Note: the PDK is modified. The flow below ran on IHP SG13G2 with a modified .lib file, in which the cells' delays, pin capacitances and power were randomly rescaled. The results are therefore not those of the original IHP SG13G2. The other PDK files (.lef, .gds, wire RC) are unchanged.

<file path="config.mk">
export PLATFORM = ihp-sg13g2
export DESIGN_NAME = rgb_pair_sram_writer
export DESIGN_NICKNAME = d
export VERILOG_FILES = /design/src/rtl/rgb_pair_sram_writer.sv
export SDC_FILE = /design/constraint.sdc
export NUM_CORES = 1
export LEC_CHECK = 0
export ABC_AREA = 0
export BUFFER_PORTS_ARGS = -buffer_cell sg13g2_buf_4
export CAP_MARGIN = 10
export CORE_MARGIN = 20
export CORE_UTILIZATION = 40
export CTS_BUF_LIST = sg13g2_buf_16
export CTS_CLUSTER_DIAMETER = 100
export DETAILED_ROUTE_END_ITERATION = 8
export LIB_FILES = /design/modified/sg13g2_stdcell_typ_1p20V_25C.lib
export PLACE_DENSITY = 0.63
export SYNTH_ARGS = -nofsm -noshare
export SYNTH_HDL_FRONTEND = slang
export SYNTH_SLANG_ARGS = --single-unit
</file>
<file path="constraint.sdc">
create_clock -name Clock -period 1.22 [get_ports Clock]
set_input_delay 0.122 -clock Clock [delete_from_list [all_inputs] [get_ports Clock]]
set_output_delay 0.122 -clock Clock [all_outputs]
set_load 0.1 [all_outputs]
</file>
<file path="src/rtl/rgb_pair_sram_writer.sv">
// rgb_pair_sram_writer: takes even/odd RGB pixel pairs as signed fixed-point
// MAC accumulators and clips each channel to a byte. It packs the six bytes
// into three 16-bit words and writes them to SRAM one after another, starting
// at RGB_BASE.
module rgb_pair_sram_writer #(
   parameter logic [17:0] RGB_BASE  = 18'd146944,
   parameter int unsigned NUM_PAIRS = 38400,
   parameter int unsigned FRAC_BITS = 16
) (
   input  logic               Clock,
   input  logic               Resetn,
   input  logic               Start,
   input  logic signed [31:0] R_even,
   input  logic signed [31:0] G_even,
   input  logic signed [31:0] B_even,
   input  logic signed [31:0] R_odd,
   input  logic signed [31:0] G_odd,
   input  logic signed [31:0] B_odd,
   input  logic               Pair_valid,
   output logic               Pair_ready,
   output logic [17:0]        SRAM_address,
   output logic [15:0]        SRAM_write_data,
   output logic               SRAM_we_n,
   output logic               Busy,
   output logic               Done
);

   localparam int unsigned CNT_W = $clog2(NUM_PAIRS + 1);
   localparam logic [CNT_W-1:0] NUM_PAIRS_C = CNT_W'(NUM_PAIRS);
   // The first accumulator value that no longer fits in 8 integer bits.
   localparam logic signed [31:0] ACC_LIMIT = 32'sd256 <<< FRAC_BITS;

   typedef enum logic [2:0] {
      S_IDLE = 3'd0,
      S_WAIT = 3'd1,
      S_W0   = 3'd2,
      S_W1   = 3'd3,
      S_W2   = 3'd4,
      S_DONE = 3'd5
   } state_t;

   // Saturate a signed accumulator to an unsigned byte. Negative values go to 0.
   // Values of 256 or more go to 255.
   function automatic logic [7:0] clip8(input logic signed [31:0] acc);
      logic [7:0] res;
      if (acc < 32'sd0) begin
         res = 8'd0;
      end else if (acc >= ACC_LIMIT) begin
         res = 8'd255;
      end else begin
         res = acc[FRAC_BITS +: 8];
      end
      return res;
   endfunction

   state_t           state_q;
   logic [17:0]      addr_cnt_q;
   logic [CNT_W-1:0] acc_cnt_q;
   logic [47:0]      pix_q;
   logic [17:0]      sram_address_q;
   logic [15:0]      sram_write_data_q;
   logic             sram_we_n_q;
   logic             busy_q;
   logic             done_q;

   logic [47:0]      pix_d;
   logic             pair_ready_s;
   logic             accept_s;

   // Clip all six channels and pack them in write order: {W0, W1, W2}.
   always_comb begin
      pix_d = {clip8(R_even), clip8(G_even), clip8(B_even),
               clip8(R_odd),  clip8(G_odd),  clip8(B_odd)};
   end

   // A pair can be taken while waiting, or during the last write of the
   // previous pair so that writes stay gapless, until the frame quota is met.
   always_comb begin
      pair_ready_s = 1'b0;
      if (((state_q == S_WAIT) || (state_q == S_W2)) && (acc_cnt_q < NUM_PAIRS_C)) begin
         pair_ready_s = 1'b1;
      end else begin
         pair_ready_s = 1'b0;
      end
   end

   assign accept_s        = Pair_valid & pair_ready_s;
   assign Pair_ready      = pair_ready_s;
   assign SRAM_address    = sram_address_q;
   assign SRAM_write_data = sram_write_data_q;
   assign SRAM_we_n       = sram_we_n_q;
   assign Busy            = busy_q;
   assign Done            = done_q;

   // Frame sequencer. It captures pairs and drives the registered SRAM write port.
   always_ff @(posedge Clock) begin
      if (!Resetn) begin
         state_q           <= S_IDLE;
         addr_cnt_q        <= 18'd0;
         acc_cnt_q         <= {CNT_W{1'b0}};
         pix_q             <= 48'd0;
         sram_address_q    <= 18'd0;
         sram_write_data_q <= 16'd0;
         sram_we_n_q       <= 1'b1;
         busy_q            <= 1'b0;
         done_q            <= 1'b0;
      end else begin
         case (state_q)
            S_IDLE, S_DONE: begin
               sram_we_n_q <= 1'b1;
               if (Start) begin
                  state_q    <= S_WAIT;
                  addr_cnt_q <= RGB_BASE;
                  acc_cnt_q  <= {CNT_W{1'b0}};
                  done_q     <= 1'b0;
                  busy_q     <= 1'b1;
               end else begin
                  state_q <= state_q;
               end
            end
            S_WAIT: begin
               sram_we_n_q <= 1'b1;
               if (accept_s) begin
                  pix_q     <= pix_d;
                  acc_cnt_q <= acc_cnt_q + {{(CNT_W-1){1'b0}}, 1'b1};
                  state_q   <= S_W0;
               end else begin
                  state_q <= S_WAIT;
               end
            end
            S_W0: begin
               sram_we_n_q       <= 1'b0;
               sram_address_q    <= addr_cnt_q;
               sram_write_data_q <= pix_q[47:32];
               addr_cnt_q        <= addr_cnt_q + 18'd1;
               state_q           <= S_W1;
            end
            S_W1: begin
               sram_we_n_q       <= 1'b0;
               sram_address_q    <= addr_cnt_q;
               sram_write_data_q <= pix_q[31:16];
               addr_cnt_q        <= addr_cnt_q + 18'd1;
               state_q           <= S_W2;
            end
            S_W2: begin
               sram_we_n_q       <= 1'b0;
               sram_address_q    <= addr_cnt_q;
               sram_write_data_q <= pix_q[15:0];
               addr_cnt_q        <= addr_cnt_q + 18'd1;
               if (accept_s) begin
                  pix_q     <= pix_d;
                  acc_cnt_q <= acc_cnt_q + {{(CNT_W-1){1'b0}}, 1'b1};
                  state_q   <= S_W0;
               end else if (acc_cnt_q == NUM_PAIRS_C) begin
                  state_q <= S_DONE;
                  busy_q  <= 1'b0;
                  done_q  <= 1'b1;
               end else begin
                  state_q <= S_WAIT;
               end
            end
            default: begin
               state_q     <= S_IDLE;
               sram_we_n_q <= 1'b1;
               busy_q      <= 1'b0;
            end
         endcase
      end
   end

endmodule

</file>
<file path="ihp-sg13g2_excerpts/config.mk">
# From ihp-sg13g2/config.mk (excerpt)
# A value set with ?= is a default, which the design's own settings replace.
export DONT_USE_CELLS += \
sg13g2_lgcp_1 \
sg13g2_sighold \
sg13g2_slgcp_1 \
sg13g2_dfrbp_2
export MIN_ROUTING_LAYER    ?= Metal2
export MAX_ROUTING_LAYER    ?= Metal5
</file>
<file path="ihp-sg13g2_excerpts/tech.lef">
# From ihp-sg13g2/lef/sg13g2_tech.lef (excerpt)
LAYER Metal1
  TYPE ROUTING ;
  DIRECTION HORIZONTAL ;
  PITCH 0.42 ;
  WIDTH 0.16 ;
END Metal1
LAYER Metal2
  TYPE ROUTING ;
  DIRECTION VERTICAL ;
  PITCH 0.48 ;
  WIDTH 0.20 ;
END Metal2
LAYER Metal3
  TYPE ROUTING ;
  DIRECTION HORIZONTAL ;
  PITCH 0.42 ;
  WIDTH 0.20 ;
END Metal3
LAYER Metal4
  TYPE ROUTING ;
  DIRECTION VERTICAL ;
  PITCH 0.48 ;
  WIDTH 0.20 ;
END Metal4
LAYER Metal5
  TYPE ROUTING ;
  DIRECTION HORIZONTAL ;
  PITCH 0.42 ;
  WIDTH 0.20 ;
END Metal5
# From ihp-sg13g2/lef/sg13g2_stdcell.lef (excerpt)
SITE CoreSite
  CLASS CORE ;
  SIZE 0.48 BY 3.78 ;
END CoreSite
</file>
<file path="ihp-sg13g2_excerpts/setRC.tcl">
# From ihp-sg13g2/setRC.tcl (excerpt)
# Resistance in kohm and capacitance in pF, per um of wire. Final timing uses extracted values instead.
set_layer_rc -layer Metal2 -resistance 2.53519E-03 -capacitance 1.69121E-04
set_layer_rc -layer Metal3 -resistance 1.54329E-03 -capacitance 1.82832E-04
set_layer_rc -layer Metal4 -resistance 6.31424E-04 -capacitance 1.66454E-04
set_layer_rc -layer Metal5 -resistance 6.84051E-04 -capacitance 8.57431E-05
set_wire_rc -signal -resistance 2.07259E-03 -capacitance 1.73072E-04
set_wire_rc -clock -resistance 2.48603E-03 -capacitance 1.44812E-04
</file>
<file path="ihp-sg13g2_excerpts/modified/cells.lib">
/* modified .lib (not the original values) */
/* An excerpt, not the whole library; the values are the modified ones that the flow read. Cells:
   for some kinds of gate, the type with the most instances after synthesis (run 1). Some cells of
   the worst setup path after layout (run 1) are included. Delay tables are given for some arcs of
   that path, cut to the rows and columns near its slews and loads. Of an arc's conditions, only
   those that set its delay on the path are kept. The other tables are samples, cut to their first
   index points. Other cells, attributes and tables are omitted. */
/* /design/modified/sg13g2_stdcell_typ_1p20V_25C.lib (modified) */
library (sg13g2_stdcell_typ_1p20V_25C) {
  delay_model : table_lookup;
  capacitive_load_unit (1,pf);
  leakage_power_unit : "1pW";
  time_unit : "1ns";
  voltage_unit : "1V";
  nom_voltage : 1.2;
  power_lut_template (POWER_7x7ds1) {
    variable_1 : input_transition_time;
    variable_2 : total_output_net_capacitance;
  }
  lu_table_template (TIMING_DELAY_7x7ds1) {
    variable_1 : input_net_transition;
    variable_2 : total_output_net_capacitance;
  }
  power_lut_template (passive_POWER_7x1ds1) {
    variable_1 : input_transition_time;
  }
  cell (sg13g2_a21oi_1) {
    area : 9.072;
    cell_leakage_power : 196.9;
    pin (Y) {
      direction : "output";
      function : "!((A1*A2)+B1)";
      max_capacitance : 0.3;
      internal_power () {
        related_pin : "B1";
        rise_power (POWER_7x7ds1) {
          index_1 ("0.0186, 0.0966, 0.174");
          index_2 ("0.001, 0.0234");
          values ( \
            "0.00293236, 0.00351742", \
            "0.00285463, 0.00319201", \
            "0.00305599, 0.00309192" \
          );
        }
      }
    }
    pin (A1) {
      direction : "input";
      capacitance : 0.0037674;
      rise_capacitance : 0.0037324;
      fall_capacitance : 0.0038024;
    }
    pin (A2) {
      direction : "input";
      capacitance : 0.00381186;
      rise_capacitance : 0.00386977;
      fall_capacitance : 0.00375395;
    }
    pin (B1) {
      direction : "input";
      capacitance : 0.00359786;
      rise_capacitance : 0.003686;
      fall_capacitance : 0.00350974;
    }
  }
  cell (sg13g2_a221oi_1) {
    area : 14.5152;
    pin (Y) {
      direction : "output";
      function : "!((A1*A2)+(B1*B2)+C1)";
      max_capacitance : 0.3;
      timing () {
        related_pin : "C1";
        timing_sense : negative_unate;
        timing_type : combinational;
        when : "(!A1 * !A2 * B1 * !B2)";
        cell_rise (TIMING_DELAY_7x7ds1) {
          index_1 ("0.0186, 0.0966");
          index_2 ("0.001, 0.0234");
          values ( \
            "0.0565769, 0.211933", \
            "0.0829871, 0.241967" \
          );
        }
      }
    }
    pin (A1) {
      direction : "input";
      capacitance : 0.00370819;
      rise_capacitance : 0.00367656;
      fall_capacitance : 0.00373981;
    }
    pin (A2) {
      direction : "input";
      capacitance : 0.00375309;
      rise_capacitance : 0.00381345;
      fall_capacitance : 0.00369274;
    }
    pin (B1) {
      direction : "input";
      capacitance : 0.00365566;
      rise_capacitance : 0.00364526;
      fall_capacitance : 0.00366606;
    }
    pin (B2) {
      direction : "input";
      capacitance : 0.00377574;
      rise_capacitance : 0.00385656;
      fall_capacitance : 0.00369493;
    }
    pin (C1) {
      direction : "input";
      capacitance : 0.00356988;
      rise_capacitance : 0.00366671;
      fall_capacitance : 0.00347304;
    }
  }
  cell (sg13g2_and2_1) {
    area : 9.072;
    cell_leakage_power : 154.123;
    pin (X) {
      direction : "output";
      function : "(A*B)";
      max_capacitance : 0.3;
      timing () {
        related_pin : "A";
        timing_sense : positive_unate;
        timing_type : combinational;
        cell_rise (TIMING_DELAY_7x7ds1) {
          index_1 ("0.0186, 0.0966, 0.174");
          index_2 ("0.001, 0.0234");
          values ( \
            "0.0477342, 0.097259", \
            "0.0709108, 0.121136", \
            "0.0861199, 0.13694" \
          );
        }
      }
    }
    pin (A) {
      direction : "input";
      capacitance : 0.00226288;
      rise_capacitance : 0.00226449;
      fall_capacitance : 0.00226126;
    }
    pin (B) {
      direction : "input";
      capacitance : 0.00225715;
      rise_capacitance : 0.00230465;
      fall_capacitance : 0.00220964;
    }
  }
  cell (sg13g2_buf_1) {
    area : 7.2576;
    cell_leakage_power : 152.237;
    pin (X) {
      direction : "output";
      function : "A";
      max_capacitance : 0.3;
    }
    pin (A) {
      direction : "input";
      capacitance : 0.00264817;
      rise_capacitance : 0.00268249;
      fall_capacitance : 0.00261384;
    }
  }
  cell (sg13g2_buf_2) {
    area : 9.072;
    pin (X) {
      direction : "output";
      function : "A";
      max_capacitance : 0.6;
      timing () {
        related_pin : "A";
        timing_sense : positive_unate;
        timing_type : combinational;
        cell_rise (TIMING_DELAY_7x7ds1) {
          index_1 ("0.0186, 0.0966");
          index_2 ("0.001, 0.0468, 0.078");
          values ( \
            "0.0426119, 0.0959135, 0.129175", \
            "0.0710664, 0.125189, 0.158414" \
          );
        }
      }
    }
    pin (A) {
      direction : "input";
      capacitance : 0.00306453;
      rise_capacitance : 0.00311571;
      fall_capacitance : 0.00301336;
    }
  }
  cell (sg13g2_buf_4) {
    area : 14.5152;
    pin (X) {
      direction : "output";
      function : "A";
      max_capacitance : 1.2;
      timing () {
        related_pin : "A";
        timing_sense : positive_unate;
        timing_type : combinational;
        cell_rise (TIMING_DELAY_7x7ds1) {
          index_1 ("0.0186, 0.0966, 0.174");
          index_2 ("0.0936, 0.156");
          values ( \
            "0.111319, 0.144775", \
            "0.143909, 0.177192", \
            "0.168214, 0.201368" \
          );
        }
      }
    }
    pin (A) {
      direction : "input";
      capacitance : 0.00433152;
      rise_capacitance : 0.00451526;
      fall_capacitance : 0.00414778;
    }
  }
  cell (sg13g2_dfrbpq_1) {
    area : 48.9888;
    cell_leakage_power : 566.673;
    pin (Q) {
      direction : "output";
      function : "IQ";
      max_capacitance : 0.3;
      timing () {
        related_pin : "CLK";
        timing_sense : non_unate;
        timing_type : rising_edge;
        cell_rise (TIMING_DELAY_7x7ds1) {
          index_1 ("0.0186, 0.0966");
          index_2 ("0.0234, 0.039, 0.0648");
          values ( \
            "0.166167, 0.198654, 0.252556", \
            "0.194776, 0.227351, 0.280984" \
          );
        }
      }
    }
    pin (CLK) {
      direction : "input";
      capacitance : 0.0026035;
      rise_capacitance : 0.00279119;
      fall_capacitance : 0.00238453;
      internal_power () {
        rise_power (passive_POWER_7x1ds1) {
          index_1 ("0.0186, 0.0966");
          values ( \
            "0.01889, 0.0182295" \
          );
        }
      }
    }
    pin (D) {
      direction : "input";
      capacitance : 0.00133444;
      rise_capacitance : 0.00132496;
      fall_capacitance : 0.00134394;
    }
    pin (RESET_B) {
      direction : "input";
      capacitance : 0.00478146;
      rise_capacitance : 0.00479079;
      fall_capacitance : 0.00477368;
    }
    ff (IQ,IQN) {
      clear : "RESET_B'";
      clocked_on : "CLK";
      next_state : "D";
    }
  }
  cell (sg13g2_inv_1) {
    area : 5.4432;
    cell_leakage_power : 98.915;
    pin (Y) {
      direction : "output";
      function : "!(A)";
      max_capacitance : 0.3;
      timing () {
        related_pin : "A";
        timing_sense : negative_unate;
        timing_type : combinational;
        cell_rise (TIMING_DELAY_7x7ds1) {
          index_1 ("0.0186, 0.0966");
          index_2 ("0.001, 0.0234");
          values ( \
            "0.0164518, 0.0679175", \
            "0.0318667, 0.101903" \
          );
        }
      }
    }
    pin (A) {
      direction : "input";
      capacitance : 0.00260938;
      rise_capacitance : 0.00265647;
      fall_capacitance : 0.0025623;
    }
  }
  cell (sg13g2_mux2_1) {
    area : 18.144;
    cell_leakage_power : 354.728;
    pin (X) {
      direction : "output";
      function : "(!S*A0)+(S*A1)";
      max_capacitance : 0.3;
      timing () {
        related_pin : "A0";
        timing_sense : positive_unate;
        timing_type : combinational;
        cell_rise (TIMING_DELAY_7x7ds1) {
          index_1 ("0.0186, 0.0966, 0.174");
          index_2 ("0.001, 0.0234");
          values ( \
            "0.0637652, 0.120764", \
            "0.0924288, 0.149696", \
            "0.111934, 0.169922" \
          );
        }
      }
    }
    pin (A0) {
      direction : "input";
      capacitance : 0.00305861;
      rise_capacitance : 0.00310531;
      fall_capacitance : 0.00301189;
    }
    pin (A1) {
      direction : "input";
      capacitance : 0.00317307;
      rise_capacitance : 0.00321959;
      fall_capacitance : 0.00312655;
    }
    pin (S) {
      direction : "input";
      capacitance : 0.00555534;
      rise_capacitance : 0.00560625;
      fall_capacitance : 0.00550443;
    }
  }
  cell (sg13g2_nand2_1) {
    area : 7.2576;
    cell_leakage_power : 168.991;
    pin (Y) {
      direction : "output";
      function : "!(A*B)";
      max_capacitance : 0.3;
    }
    pin (A) {
      direction : "input";
      capacitance : 0.00288593;
      rise_capacitance : 0.00292764;
      fall_capacitance : 0.00284422;
    }
    pin (B) {
      direction : "input";
      capacitance : 0.00297812;
      rise_capacitance : 0.00309603;
      fall_capacitance : 0.0028602;
    }
  }
  cell (sg13g2_nand2_2) {
    area : 10.8864;
    pin (Y) {
      direction : "output";
      function : "!(A*B)";
      max_capacitance : 0.6;
      timing () {
        related_pin : "A";
        timing_sense : negative_unate;
        timing_type : combinational;
        cell_fall (TIMING_DELAY_7x7ds1) {
          index_1 ("0.0966, 0.174");
          index_2 ("0.001, 0.0468, 0.078");
          values ( \
            "0.0447711, 0.156294, 0.218216", \
            "0.0556226, 0.189376, 0.255096" \
          );
        }
      }
    }
    pin (A) {
      direction : "input";
      capacitance : 0.00559162;
      rise_capacitance : 0.00568422;
      fall_capacitance : 0.00549903;
    }
    pin (B) {
      direction : "input";
      capacitance : 0.00571313;
      rise_capacitance : 0.00595231;
      fall_capacitance : 0.00547395;
    }
  }
  cell (sg13g2_nor2b_1) {
    area : 9.072;
    cell_leakage_power : 145.889;
    pin (Y) {
      direction : "output";
      function : "!(A+!B_N)";
      max_capacitance : 0.3;
      timing () {
        related_pin : "A";
        timing_sense : negative_unate;
        timing_type : combinational;
        cell_rise (TIMING_DELAY_7x7ds1) {
          index_1 ("0.0186, 0.0966, 0.174");
          index_2 ("0.001, 0.0234");
          values ( \
            "0.038501, 0.183216", \
            "0.063497, 0.221662", \
            "0.0769718, 0.258114" \
          );
        }
      }
    }
    pin (A) {
      direction : "input";
      capacitance : 0.00315736;
      rise_capacitance : 0.00323717;
      fall_capacitance : 0.00307755;
    }
    pin (B_N) {
      direction : "input";
      capacitance : 0.0024472;
      rise_capacitance : 0.00247982;
      fall_capacitance : 0.0024146;
    }
  }
  cell (sg13g2_o21ai_1) {
    area : 9.072;
    cell_leakage_power : 309.002;
    pin (Y) {
      direction : "output";
      function : "!((A1+A2)*B1)";
      max_capacitance : 0.3;
      timing () {
        related_pin : "A1";
        timing_sense : negative_unate;
        timing_type : combinational;
        cell_rise (TIMING_DELAY_7x7ds1) {
          index_1 ("0.0186, 0.0966");
          index_2 ("0.001, 0.0234");
          values ( \
            "0.043447, 0.145358", \
            "0.0619764, 0.166421" \
          );
        }
      }
    }
    pin (A1) {
      direction : "input";
      capacitance : 0.00377614;
      rise_capacitance : 0.00387988;
      fall_capacitance : 0.00367239;
    }
    pin (A2) {
      direction : "input";
      capacitance : 0.00374147;
      rise_capacitance : 0.00395084;
      fall_capacitance : 0.0035321;
    }
    pin (B1) {
      direction : "input";
      capacitance : 0.00359479;
      rise_capacitance : 0.00369557;
      fall_capacitance : 0.003494;
    }
  }
  cell (sg13g2_or3_1) {
    area : 12.7008;
    cell_leakage_power : 209.708;
    pin (X) {
      direction : "output";
      function : "(A+B+C)";
      max_capacitance : 0.3;
      timing () {
        related_pin : "A";
        timing_sense : positive_unate;
        timing_type : combinational;
        cell_rise (TIMING_DELAY_7x7ds1) {
          index_1 ("0.0186, 0.0966");
          index_2 ("0.001, 0.0234, 0.039");
          values ( \
            "0.040025, 0.0819621, 0.109062", \
            "0.065374, 0.107556, 0.134631" \
          );
        }
      }
      internal_power () {
        related_pin : "C";
        rise_power (POWER_7x7ds1) {
          index_1 ("0.0186, 0.0966");
          index_2 ("0.001, 0.0234");
          values ( \
            "0.00647239, 0.00699032", \
            "0.00615481, 0.00654077" \
          );
        }
      }
    }
    pin (A) {
      direction : "input";
      capacitance : 0.002698;
      rise_capacitance : 0.002709;
      fall_capacitance : 0.00268701;
    }
    pin (B) {
      direction : "input";
      capacitance : 0.00262874;
      rise_capacitance : 0.00266696;
      fall_capacitance : 0.00259052;
    }
    pin (C) {
      direction : "input";
      capacitance : 0.0024992;
      rise_capacitance : 0.00259937;
      fall_capacitance : 0.00239905;
    }
  }
  cell (sg13g2_tiehi) {
    area : 7.2576;
    cell_leakage_power : 83.6152;
    pin (L_HI) {
      direction : "output";
      function : "1";
    }
  }
  cell (sg13g2_xor2_1) {
    area : 14.5152;
    cell_leakage_power : 354.849;
    pin (X) {
      direction : "output";
      function : "(A^B)";
      max_capacitance : 0.3;
      timing () {
        related_pin : "B";
        timing_sense : positive_unate;
        timing_type : combinational;
        when : "!A";
        cell_rise (TIMING_DELAY_7x7ds1) {
          index_1 ("0.0186, 0.0966");
          index_2 ("0.001, 0.0234");
          values ( \
            "0.0688701, 0.187079", \
            "0.0976819, 0.217889" \
          );
        }
      }
    }
    pin (A) {
      direction : "input";
      capacitance : 0.00654961;
      rise_capacitance : 0.00662756;
      fall_capacitance : 0.00647164;
    }
    pin (B) {
      direction : "input";
      capacitance : 0.0058546;
      rise_capacitance : 0.00594712;
      fall_capacitance : 0.00576207;
    }
  }
}
</file>
Results with the modified .lib:
### Cells and area after synthesis (run 1), for the excerpt's cell types

Instances and area
* dfrbpq_1: count 122, area 5976.6 µm²
* a21oi_1: count 84, area 762.0 µm²
* nand2_1: count 62, area 450.0 µm²
* or3_1: count 54, area 685.8 µm²
* nor2b_1: count 50, area 453.6 µm²
* o21ai_1: count 30, area 272.2 µm²
* buf_1: count 26, area 188.7 µm²
* and2_1: count 25, area 226.8 µm²
* mux2_1: count 20, area 362.9 µm²
* xor2_1: count 19, area 275.8 µm²
* buf_4: count 13, area 188.7 µm²
* buf_2: count 12, area 108.9 µm²
* inv_1: count 6, area 32.7 µm²
* a221oi_1: count 3, area 43.5 µm²
* nand2_2: count 1, area 10.9 µm²
* tiehi: count 1, area 7.3 µm²
* other types (20): count 177, area 1843.4 µm²
* all cells: count 705, area 11889.7 µm²

### Worst setup path after layout (run 1), arc by arc

With extracted wires. A load is pins plus wire; the timer also models wire resistance, so a delay can differ from the table's value at that load.

* path type: reg2out
* launch clock arrival: 0.2184 ns

Arc by arc
* dfrbpq_1: arc CLK -> Q, edges rise -> rise, input wire delay 0.0000 ns, input slew 0.0137 ns, fanout 6, load capacitance 0.0304 pF, cell delay 0.1786 ns
* buf_2: arc A -> X, edges rise -> rise, input wire delay 0.0004 ns, input slew 0.0965 ns, fanout 7, load capacitance 0.0377 pF, cell delay 0.1139 ns
* xor2_1: arc B -> X, edges rise -> rise, input wire delay 0.0004 ns, input slew 0.0659 ns, fanout 2, load capacitance 0.0113 pF, cell delay 0.1410 ns
* nand2_2: arc A -> Y, edges rise -> fall, input wire delay 0.0001 ns, input slew 0.1087 ns, fanout 2, load capacitance 0.0149 pF, cell delay 0.0813 ns
* a221oi_1: arc C1 -> Y, edges fall -> rise, input wire delay 0.0002 ns, input slew 0.0624 ns, fanout 1, load capacitance 0.0056 pF, cell delay 0.1039 ns
* buf_4: arc A -> X, edges rise -> rise, input wire delay 0.0001 ns, input slew 0.1274 ns, fanout 1, load capacitance 0.1039 pF, cell delay 0.1577 ns

* arrival: 0.9982 ns
* data required time: 1.0980 ns
* slack: 0.0998 ns

Results with the modified .lib:
==> metrics.txt, run 1 <==
Area contributors post-synth sg13g2_dfrbpq_1 50%, sg13g2_a21oi_1 6.4%, sg13g2_or3_1 5.8%; post-route antenna net violation count 0; DRC violation count after routing 0; Die Wd 212.4 um; area of the die 0.04512 mm2; maximum vdd ir drop 20.82 mV; worst setup path startpoint state_q[0]; ratio of cells with drive above 1 in the final layout 20.75%; destination of the worst hold path pix_q[11]; Syn Area/Cell 16.86 um2; number of clock sinks seen by CTS 122; pins over their fanout limit 1; timing-limited maximum frequency 0.8927 GHz; final number of hold-violating endpoints 0; total power density per cell area 1102 mW/mm2; endpoint of the most critical register-to-register path acc_cnt_q[7]; Inserted Clock Buffers 49; Final #Nets 1232; length of the first detailed-routing pass in iterations 4; Hold Crit Start G_odd[31]; depth of the most critical reg-to-reg path 8; CP required 1100 ps; critical setup path kind reg2out; RR Startpoint acc_cnt_q[10]; global-route wire length before repair 38040 um; hold slack final 96.20 ps; number of buffer cells added on primary ports 137; GRT overflow 0; number of max-slew violations in the final report 0; GRT Resource Usage Total 7.393%; starting DRC count in detailed routing 246; Final Power 18850 uW; I/O Pins 234; total leakage power 1.205 uW; clock transition at the register clock pins on the worst setup and hold paths after CTS 10 ps; status finished with violations; Sum Neg Setup Slack 0 ps; Yosys reg bits 122; Layout Skew 6.058 ps; vias in the first global route 5780; overall via count from detail_route 5374; # Max-Cap Violations 0; relative max-transition margin 87.65%; type of origin of the critical path flop; Critical Path End Type output port; portion of the clock cycle consumed by the worst path in the final layout 91.82%; Cell Rows 44; Synth top area share 50.27%; Cell Area, Synth 0.01189 mm2; synth-to-layout area growth 43.81%; largest net degree at the start of global routing 17; setup repair after global routing missed its margin false; Detail Placement HPWL 19050 um; actual slew at the worst max-slew pin 309.6 ps; arrival time of the worst setup path 1000 ps; routability congestion estimate from global placement 0.5910; Hold Path Class in2reg; failing checks max-fanout violations; drt wl/cell 23.27 um; post-placement setup slack 49.45 ps; Synthesis Warnings 1; vias per cell 5.162; CTS Root Buffer Type sg13g2_buf_16; library cell occupying the most area in the post-synthesis netlist sg13g2_dfrbpq_1; final wirelength 24230 um; starting density of the core 41.60%; TritonCTS clock tree done; H-tree Lvls 5; clock latency at the later pin of the worst-skew pair 220 ps; Worst Setup Slack, final 99.85 ps; number of standard cells in the layout, taps in and fillers out 1041; reg-to-reg setup timing slack 120 ps; sequential-to-total area share from yosys stat 50.27%; number of cells in the design after placement 983; worst hold path cell count 3; post-synthesis instance total 705; antenna violations before repair 0; antenna fix cells 0; crit path time final 1120 ps; maximum clock insertion buffer count 3; count of endpoints failing setup in the final report 0; core box area 0.02858 mm2; # Taps 0; crit-path max FO 7; post-synth cell types 36; overall die height 212.4 um
worst max-delay path, stage by stage, from the launching register on:
cell and delay, ps:
sg13g2_dfrbpq_1 180, sg13g2_buf_2 110, sg13g2_xor2_1 140, sg13g2_nand2_2 80
sg13g2_a221oi_1 100, sg13g2_buf_4 160
routing by layer:
metal / vias up / wire length [um] / part of all wire (%) / global-route usage (%)
Metal1: 3081 / - / - / -
Metal2: 2256 / 13220 / 55 / 18.40
Metal3: 37 / 10720 / 44 / 11.88
Metal4: 0 / 282 / 1.2 / 0
Metal5: - / 0 / 0 / 0
cell type report:
type | count | area, um2
fillers | 1511 | 11480
flip-flops and latches | 122 | 5978
clock buffers | 49 | 2223
inverters | 7 | 39.92
repair buffers | 212 | 2595
tie cells | 122 | 885.4
clock inverters | 7 | 38.10
multi-input cells | 522 | 5340
registers in the layout, indices dropped and copies added, names as in the netlist:
name,flops
state_q,3
addr_cnt_q,18
Done,1
SRAM_write_data,16
SRAM_address,18
acc_cnt_q,16
SRAM_we_n,1
pix_q,48
Busy,1
worst max path at each step:
stage | endpoint | depth (start not counted)
detailed placement | pix_q[17] | 7
global route | Pair_ready | 5
global placement | pix_q[26] | 8
floorplan | Pair_ready | 4
CTS | Pair_ready | 5
finish | Pair_ready | 5
synth_stat cells:
library cell,n
sg13g2_buf_1,26
sg13g2_nand3b_1,1
sg13g2_a221oi_1,3
sg13g2_a21o_1,4
sg13g2_nand4_1,17
sg13g2_xnor2_1,6
sg13g2_nand3_1,16
sg13g2_buf_4,13
sg13g2_a21oi_1,84
sg13g2_nand2_1,62
sg13g2_or4_1,7
sg13g2_o21ai_1,30
sg13g2_tiehi,1
sg13g2_inv_1,6
sg13g2_dfrbpq_1,122
sg13g2_and4_1,4
sg13g2_and2_1,25
sg13g2_nor2_1,41
sg13g2_a22oi_1,2
sg13g2_mux2_1,20
sg13g2_nor2b_1,50
sg13g2_and3_1,3
sg13g2_buf_8,2
sg13g2_or2_1,17
sg13g2_nor3_2,3
sg13g2_nor4_2,7
sg13g2_nor3_1,20
sg13g2_nand2_2,1
sg13g2_or3_1,54
sg13g2_nor4_1,5
sg13g2_a21oi_2,1
sg13g2_inv_2,1
sg13g2_nor2_2,2
sg13g2_nand2b_1,18
sg13g2_xor2_1,19
sg13g2_buf_2,12
where the power goes:
group	total, uW	internal, uW	switching [uW]
Combinational	1130	481	652
Sequential	9770	9680	84.9
Clock	7950	5960	1990
repair_timing:
action | 4_1_cts | 5_1_grt
gates resized for setup | 1 | 2
setup buffers | 0 | 1
hold endpoints to repair | 2 | 0
setup endpoints to repair | 2 | 49
hold buffers | 1 | 0
pin swaps | 0 | 1
cell usage in the layout (no fill, tap or decap), types with 4 or more instances in the layout:
cell type,count
sg13g2_buf_4,140
sg13g2_tiehi,122
sg13g2_dfrbpq_1,121
sg13g2_a21oi_1,84
sg13g2_buf_1,62
sg13g2_nand2_1,60
sg13g2_or3_1,54
sg13g2_nor2b_1,50
sg13g2_buf_16,49
sg13g2_nor2_1,41
sg13g2_o21ai_1,30
sg13g2_and2_1,25
sg13g2_mux2_1,20
sg13g2_nor3_1,20
sg13g2_xor2_1,19
sg13g2_nand2b_1,18
sg13g2_or2_1,17
sg13g2_nand4_1,17
sg13g2_nand3_1,16
sg13g2_inv_1,13
sg13g2_buf_2,8
sg13g2_or4_1,7
sg13g2_nor4_2,7
sg13g2_xnor2_1,6
sg13g2_nor4_1,5
sg13g2_a21o_1,4
sg13g2_and4_1,4
cells by family (layout without fill, tap and decap cells):
family	Yosys count	after routing	synth area share, %
simple gates	353	353	28.95
other cells	1	122	0.06104
compound gates	124	124	9.796
xor+xnor	25	25	3.052
buf+inv	60	275	4.822
mux	20	20	3.052
flops	122	122	50.27
metrics by stage:
stage               cell area [um2]  utilization (%)
floorplan                     12780                -
global placement              14800            51.80
detailed placement            14800            51.80
CTS                           17080            59.78
global route                  17100            59.83
finish                        17100            59.83
(Power assumes the default switching activity.)
==> run 2: changes to the inputs <==
==> constraint.sdc (replaced) <==
create_clock -name Clock -period 1.22 [get_ports Clock]
set_input_delay 0.061 -clock Clock [delete_from_list [all_inputs] [get_ports Clock]]
set_output_delay 0.061 -clock Clock [all_outputs]
set_load 0.1 [all_outputs]
Results with the modified .lib:
==> metrics.txt, run 2 (synthesis gave the netlist of run 1 again) <==
GRT overflow 0 (unchanged); CTS Root Buffer Type sg13g2_buf_16 (unchanged); GRT Resource Usage Total 7.343% (was 7.393%); hold slack final 32.46 ps (was 96.20 ps); Largest register FFs 48 (unchanged); overall via count from detail_route 5413 (was 5374); Detail Placement HPWL 19080 um (was 19050 um); vias per cell 5.205 (was 5.162); total power density per cell area 1103 mW/mm2 (was 1102 mW/mm2); Biggest register pix_q (unchanged); Inserted Clock Buffers 49 (unchanged); post-route antenna net violation count 0 (unchanged); count of endpoints failing setup in the final report 0 (unchanged); top library cells by usage in the layout, fill and taps aside 141 x sg13g2_buf_4, 122 x sg13g2_tiehi, 121 x sg13g2_dfrbpq_1, 84 x sg13g2_a21oi_1, 62 x sg13g2_nand2_1 (was 140 x sg13g2_buf_4, 122 x sg13g2_tiehi, 121 x sg13g2_dfrbpq_1, 84 x sg13g2_a21oi_1, 62 x sg13g2_buf_1); TritonCTS clock tree done (unchanged); timing-limited maximum frequency 0.8987 GHz (was 0.8927 GHz); share of the core filled with cells in the final layout 59.80% (was 59.83%); drt wl/cell 23.48 um (was 23.27 um); Hold Path Class in2reg (unchanged); starting density of the core 41.60% (unchanged); arrival time of the worst setup path 1230 ps (was 1000 ps); Die Wd 212.4 um (unchanged); maximum clock insertion buffer count 3 (unchanged); Sum Neg Setup Slack 0 ps (unchanged); actual slew at the worst max-slew pin 346.2 ps (was 309.6 ps); antenna fix cells 0 (unchanged); CP max-delay cell sg13g2_a221oi_1 (was sg13g2_dfrbpq_1); Critical Path End Type flop (was output port); final number of hold-violating endpoints 0 (unchanged); number of max-slew violations in the final report 0 (unchanged); global-route wire length before repair 37880 um (was 38040 um); number of standard cells in the layout, taps in and fillers out 1040 (was 1041); maximum vdd ir drop 26.92 mV (was 20.82 mV); portion of the clock cycle consumed by the worst path in the final layout 91.20% (was 91.82%); CP bufs+invs 2 (unchanged); relative max-transition margin 86.19% (was 87.65%); area of the die 0.04512 mm2 (unchanged); clock transition at the register clock pins on the worst setup and hold paths after CTS 10 ps (about the same); reg-to-reg setup timing slack 110 ps (was 120 ps); Multi-input gate area 0.005333 mm2 (was 0.005340 mm2); Final Power 18850 uW (about the same); pins over their fanout limit 1 (unchanged); clock latency at the later pin of the worst-skew pair 220 ps (about the same); final wirelength 24420 um (was 24230 um); ratio of cells with drive above 1 in the final layout 20.58% (was 20.75%); setup repair after global routing missed its margin false (unchanged); number of clock sinks seen by CTS 122 (unchanged); Final #Nets 1231 (was 1232); total leakage power 1.211 uW (was 1.205 uW); status finished with violations (unchanged); antenna violations before repair 0 (unchanged); # Taps 0 (unchanged); synth-to-layout area growth 43.74% (was 43.81%); # Max-Cap Violations 0 (unchanged); routability congestion estimate from global placement 0.5949 (was 0.5910); H-tree Lvls 5 (unchanged); type of origin of the critical path flop (unchanged); Layout fillers 1496 (was 1511); highest cell delay on the worst timing path 190 ps (was 180 ps); Storage cell area 0.005978 mm2 (unchanged); DRC violation count after routing 0 (unchanged); I/O Pins 234 (unchanged); cell family with the largest share of critical-path delay compound AO/OA/AOI/OAI gates (was buffers and inverters); vias in the first global route 5773 (was 5780); failing checks max-fanout violations (unchanged); overall die height 212.4 um (unchanged); Layout Skew 3.206 ps (was 6.058 ps); crit-path max FO 8 (was 7); sequence of cells on the critical path a21o_1, a221oi_1, buf_2, buf_1, nand4_1, xor2_1, nor2_1 (was buf_2, xor2_1, nand2_2, a221oi_1, buf_4); critical setup path kind reg2reg (was reg2out); number of buffer cells added on primary ports 137 (unchanged); crit path time final 1113 ps (was 1120 ps); starting DRC count in detailed routing 185 (was 246); largest net degree at the start of global routing 17 (unchanged); Cell Rows 44 (unchanged); CP required 1340 ps (was 1100 ps); most common library cell in the layout ignoring fill and taps sg13g2_buf_4 (unchanged); length of the first detailed-routing pass in iterations 4 (unchanged); number of cells in the design after placement 980 (was 983); core box area 0.02858 mm2 (unchanged)
-- run 2: cell count changes in the layout (fill, tap and decap cells not counted), sizes merged --
cell	delta
buf	-1
-- run 2: final timing paths --
kind | start | endpoint | cells past startpoint
worst max register to register | acc_cnt_q[10] | acc_cnt_q[3] | 7
worst max-delay path | acc_cnt_q[10] | acc_cnt_q[3] | 7
worst min-delay path | G_odd[31] | pix_q[9] | 3
worst min register to register | pix_q[9] | pix_q[9] | 2
-- run 2: worst min-delay path, stage by stage --
cell            delay [ps]
sg13g2_buf_4            60
sg13g2_or3_1            50
sg13g2_a21oi_1          40
-- run 2: cell type report --
type / instances / share of cell area (%)
Clock buffer: 49 / 13.01
Clock inverter: 7 / 0.2230
Inverter: 7 / 0.2336
Multi-Input combinational cell: 522 / 31.20
Sequential cell: 122 / 34.98
Tie cell: 122 / 5.181
Timing Repair Buffer: 211 / 15.17
-- run 2: what timing repair did --
action,in CTS,in global routing
resized for setup,0,0
hold buffers,1,0
hold endpoints to repair,2,0
endpoints found under the setup margin,0,2
setup buffers,0,3
-- run 2: routing by layer --
metal / routed length (um) / part of all wire (%) / GRT usage, %
Metal2: 13390 / 55 / 18.20
Metal3: 10850 / 44 / 11.87
Metal4: 177 / 0.72 / 0
Metal5: 0 / 0 / 0
-- run 2: power by group --
group          total [uW]  internal [uW]  switching, uW
sequential           9770           9680           85.1
clock                7960           5960           2000
combinational        1130            480            648
total               18900          16100           2730
-- run 2: metrics by stage --
step	area (um2)	worst slack, ps
global route	17090	20.57
finish	17090	107.3
global placement	14790	99.24
detailed placement	14790	75.46
CTS	17070	3.893
floorplan	12780	-69.46
==> run 3: changes to the inputs <==
PLACE_DENSITY = 0.66   (was 0.63)
SLEW_MARGIN = 5   (was not set)
clock period = 1.01 ns   (was 1.22 ns; I/O delays follow)
Results with the modified .lib:
==> metrics.txt, run 3 (synthesis gave the netlist of run 1 again) <==
total power density per cell area 1269 mW/mm2 (was 1103 mW/mm2); I/O Pins 234 (unchanged); vias in the first global route 5994 (was 5773); overall die height 212.4 um (unchanged); number of buffer cells added on primary ports 137 (unchanged); Multi-input gate area 0.005576 mm2 (was 0.005333 mm2); Die Wd 212.4 um (unchanged); Largest register FFs 48 (unchanged); Layout fillers 1414 (was 1496); area of the die 0.04512 mm2 (unchanged); drt wl/cell 23.36 um (was 23.48 um); Layout Skew 3.733 ps (was 3.206 ps); post-route antenna net violation count 0 (unchanged); GRT Resource Usage Total 7.578% (was 7.343%); top library cells by usage in the layout, fill and taps aside 142 x sg13g2_buf_4, 122 x sg13g2_tiehi, 119 x sg13g2_dfrbpq_1, 79 x sg13g2_buf_1 (was 141 x sg13g2_buf_4, 122 x sg13g2_tiehi, 121 x sg13g2_dfrbpq_1, 84 x sg13g2_a21oi_1, 62 x sg13g2_nand2_1); Hold Crit Start B_odd[31] (was G_odd[31]); Final Power 23020 uW (was 18850 uW); Finished Cell Area 0.01815 mm2 (was 0.01709 mm2); reg-to-reg setup timing slack -60 ps (was 110 ps); type of origin of the critical path flop (unchanged); maximum clock insertion buffer count 3 (unchanged); portion of the clock cycle consumed by the worst path in the final layout 106.4% (was 91.20%); Cell Rows 44 (unchanged); placed inst area 0.01510 mm2 (was 0.01479 mm2); timing-limited maximum frequency 0.9309 GHz (was 0.8987 GHz); worst hold path cell count 3 (unchanged); failing checks max-fanout violations, negative setup slack (was max-fanout violations); number of standard cells in the layout, taps in and fillers out 1089 (was 1040); Final #Nets 1280 (was 1231); most common library cell in the layout ignoring fill and taps sg13g2_buf_4 (unchanged); post-placement setup slack -66.38 ps (was 75.46 ps); Worst Setup Slack, final -64.24 ps (was 107.3 ps); # Taps 0 (unchanged); largest net degree at the start of global routing 17 (unchanged); Storage cell area 0.005982 mm2 (was 0.005978 mm2); depth of the most critical reg-to-reg path 8 (was 7); synth-to-layout area growth 52.62% (was 43.74%); CP required 1130 ps (was 1340 ps); setup repair after global routing missed its margin true (was false); core box area 0.02858 mm2 (unchanged); relative max-transition margin 91.14% (was 86.19%); ratio of cells with drive above 1 in the final layout 27.00% (was 20.58%); final number of hold-violating endpoints 0 (unchanged); number of cells in the design after placement 1014 (was 980); H-tree Lvls 5 (unchanged); crit path time final 1074 ps (was 1113 ps); number of clock sinks seen by CTS 122 (unchanged); clock transition at the register clock pins on the worst setup and hold paths after CTS 10 ps (about the same); Critical Path End Type flop (unchanged); pins over their fanout limit 1 (unchanged); final wirelength 25440 um (was 24420 um); clock latency at the later pin of the worst-skew pair 220 ps (about the same); worst setup path startpoint acc_cnt_q[10] (unchanged); antenna violations before repair 0 (unchanged); routability congestion estimate from global placement 0.5997 (was 0.5949); TritonCTS clock tree done (unchanged); GRT overflow 0 (unchanged); starting density of the core 41.60% (unchanged); number of max-slew violations in the final report 0 (unchanged); Inserted Clock Buffers 49 (unchanged); maximum vdd ir drop 28.46 mV (was 26.92 mV); actual slew at the worst max-slew pin 222.1 ps (was 346.2 ps); count of endpoints failing setup in the final report 50 (was 0); RR Startpoint acc_cnt_q[10] (unchanged); destination of the worst hold path pix_q[2] (was pix_q[9]); Hold Path Class in2reg (unchanged); vias per cell 5.244 (was 5.205); hold slack final 21.94 ps (was 32.46 ps); starting DRC count in detailed routing 278 (was 185); total leakage power 1.150 uW (was 1.211 uW); Detail Placement HPWL 19250 um (was 19080 um); CTS Root Buffer Type sg13g2_buf_16 (unchanged); arrival time of the worst setup path 1200 ps (was 1230 ps); antenna fix cells 0 (unchanged); critical setup path kind reg2reg (unchanged); endpoint of the most critical register-to-register path pix_q[4] (was acc_cnt_q[3]); overall via count from detail_route 5711 (was 5413); Biggest register pix_q (unchanged); crit-path max FO 8 (unchanged); length of the first detailed-routing pass in iterations 4 (unchanged); global-route wire length before repair 39140 um (was 37880 um); DRC violation count after routing 0 (unchanged); # Max-Cap Violations 0 (unchanged); status finished with violations (unchanged)
run 3: cell types whose count changed in the layout (fill, tap and decap cells not counted), moves of 13 or more:
cell	delta
sg13g2_a21oi_1	-28
sg13g2_a21oi_2	+28
sg13g2_buf_1	+18
sg13g2_buf_2	+13
sg13g2_nand2_1	-16
sg13g2_nand2_2	+16
run 3: worst max path at each step:
stage | end | depth (start not counted) | slack [ps]
after floorplan | Pair_ready | 4 | -270
after global placement | pix_q[37] | 8 | -40
after detailed placement | pix_q[37] | 8 | -70
after CTS | Pair_ready | 5 | -20
after global routing | pix_q[4] | 8 | -130
final | pix_q[4] | 8 | -60
run 3: critical path: stages, from the launching register on:
cell and delay, ps:
sg13g2_dfrbpq_2 130, sg13g2_a21o_1 120, sg13g2_a221oi_1 170, sg13g2_buf_2 120
sg13g2_nand2_2 100, sg13g2_buf_8 110, sg13g2_buf_16 60, sg13g2_or3_1 110
sg13g2_a21oi_2 50
run 3: what timing repair did:
| item | in CTS | in global routing |
|---|---|---|
| endpoints found under the hold margin | 3 | 0 |
| resized for setup | 26 | 67 |
| endpoints found under the setup margin | 55 | 71 |
| setup buffers | 3 | 15 |
| pin swaps | 21 | 65 |
| hold buffers | 2 | 0 |
run 3: cell type report:
class,instances,area share [%]
clock inverters,7,0.2100
repair buffers,260,18.75
flip-flops and latches,122,32.97
tie cells,122,4.880
multi-input cells,522,30.73
clock buffers,49,12.25
inverters,7,0.2200
run 3: where the power goes:
part           internal [uW]  total [uW]  switching (uW)
combinational            735        1610             870
sequential             11700       11800            83.7
clock                   7200        9640            2430
run 3: routing by layer:
metal	wire length, um	GRT usage (%)
Metal4	218	0
Metal3	11490	12.42
Metal2	13740	18.55
Metal5	0	0
run 3: per-stage QoR:
stage          TNS (ps)  util (%)
6_report          -2175     63.49
5_1_grt           -5511     63.49
4_1_cts          -35.50     61.53
3_5_place_dp      -2193     52.83
3_3_place_gp      -1077     52.83
2_1_floorplan    -269.0         -
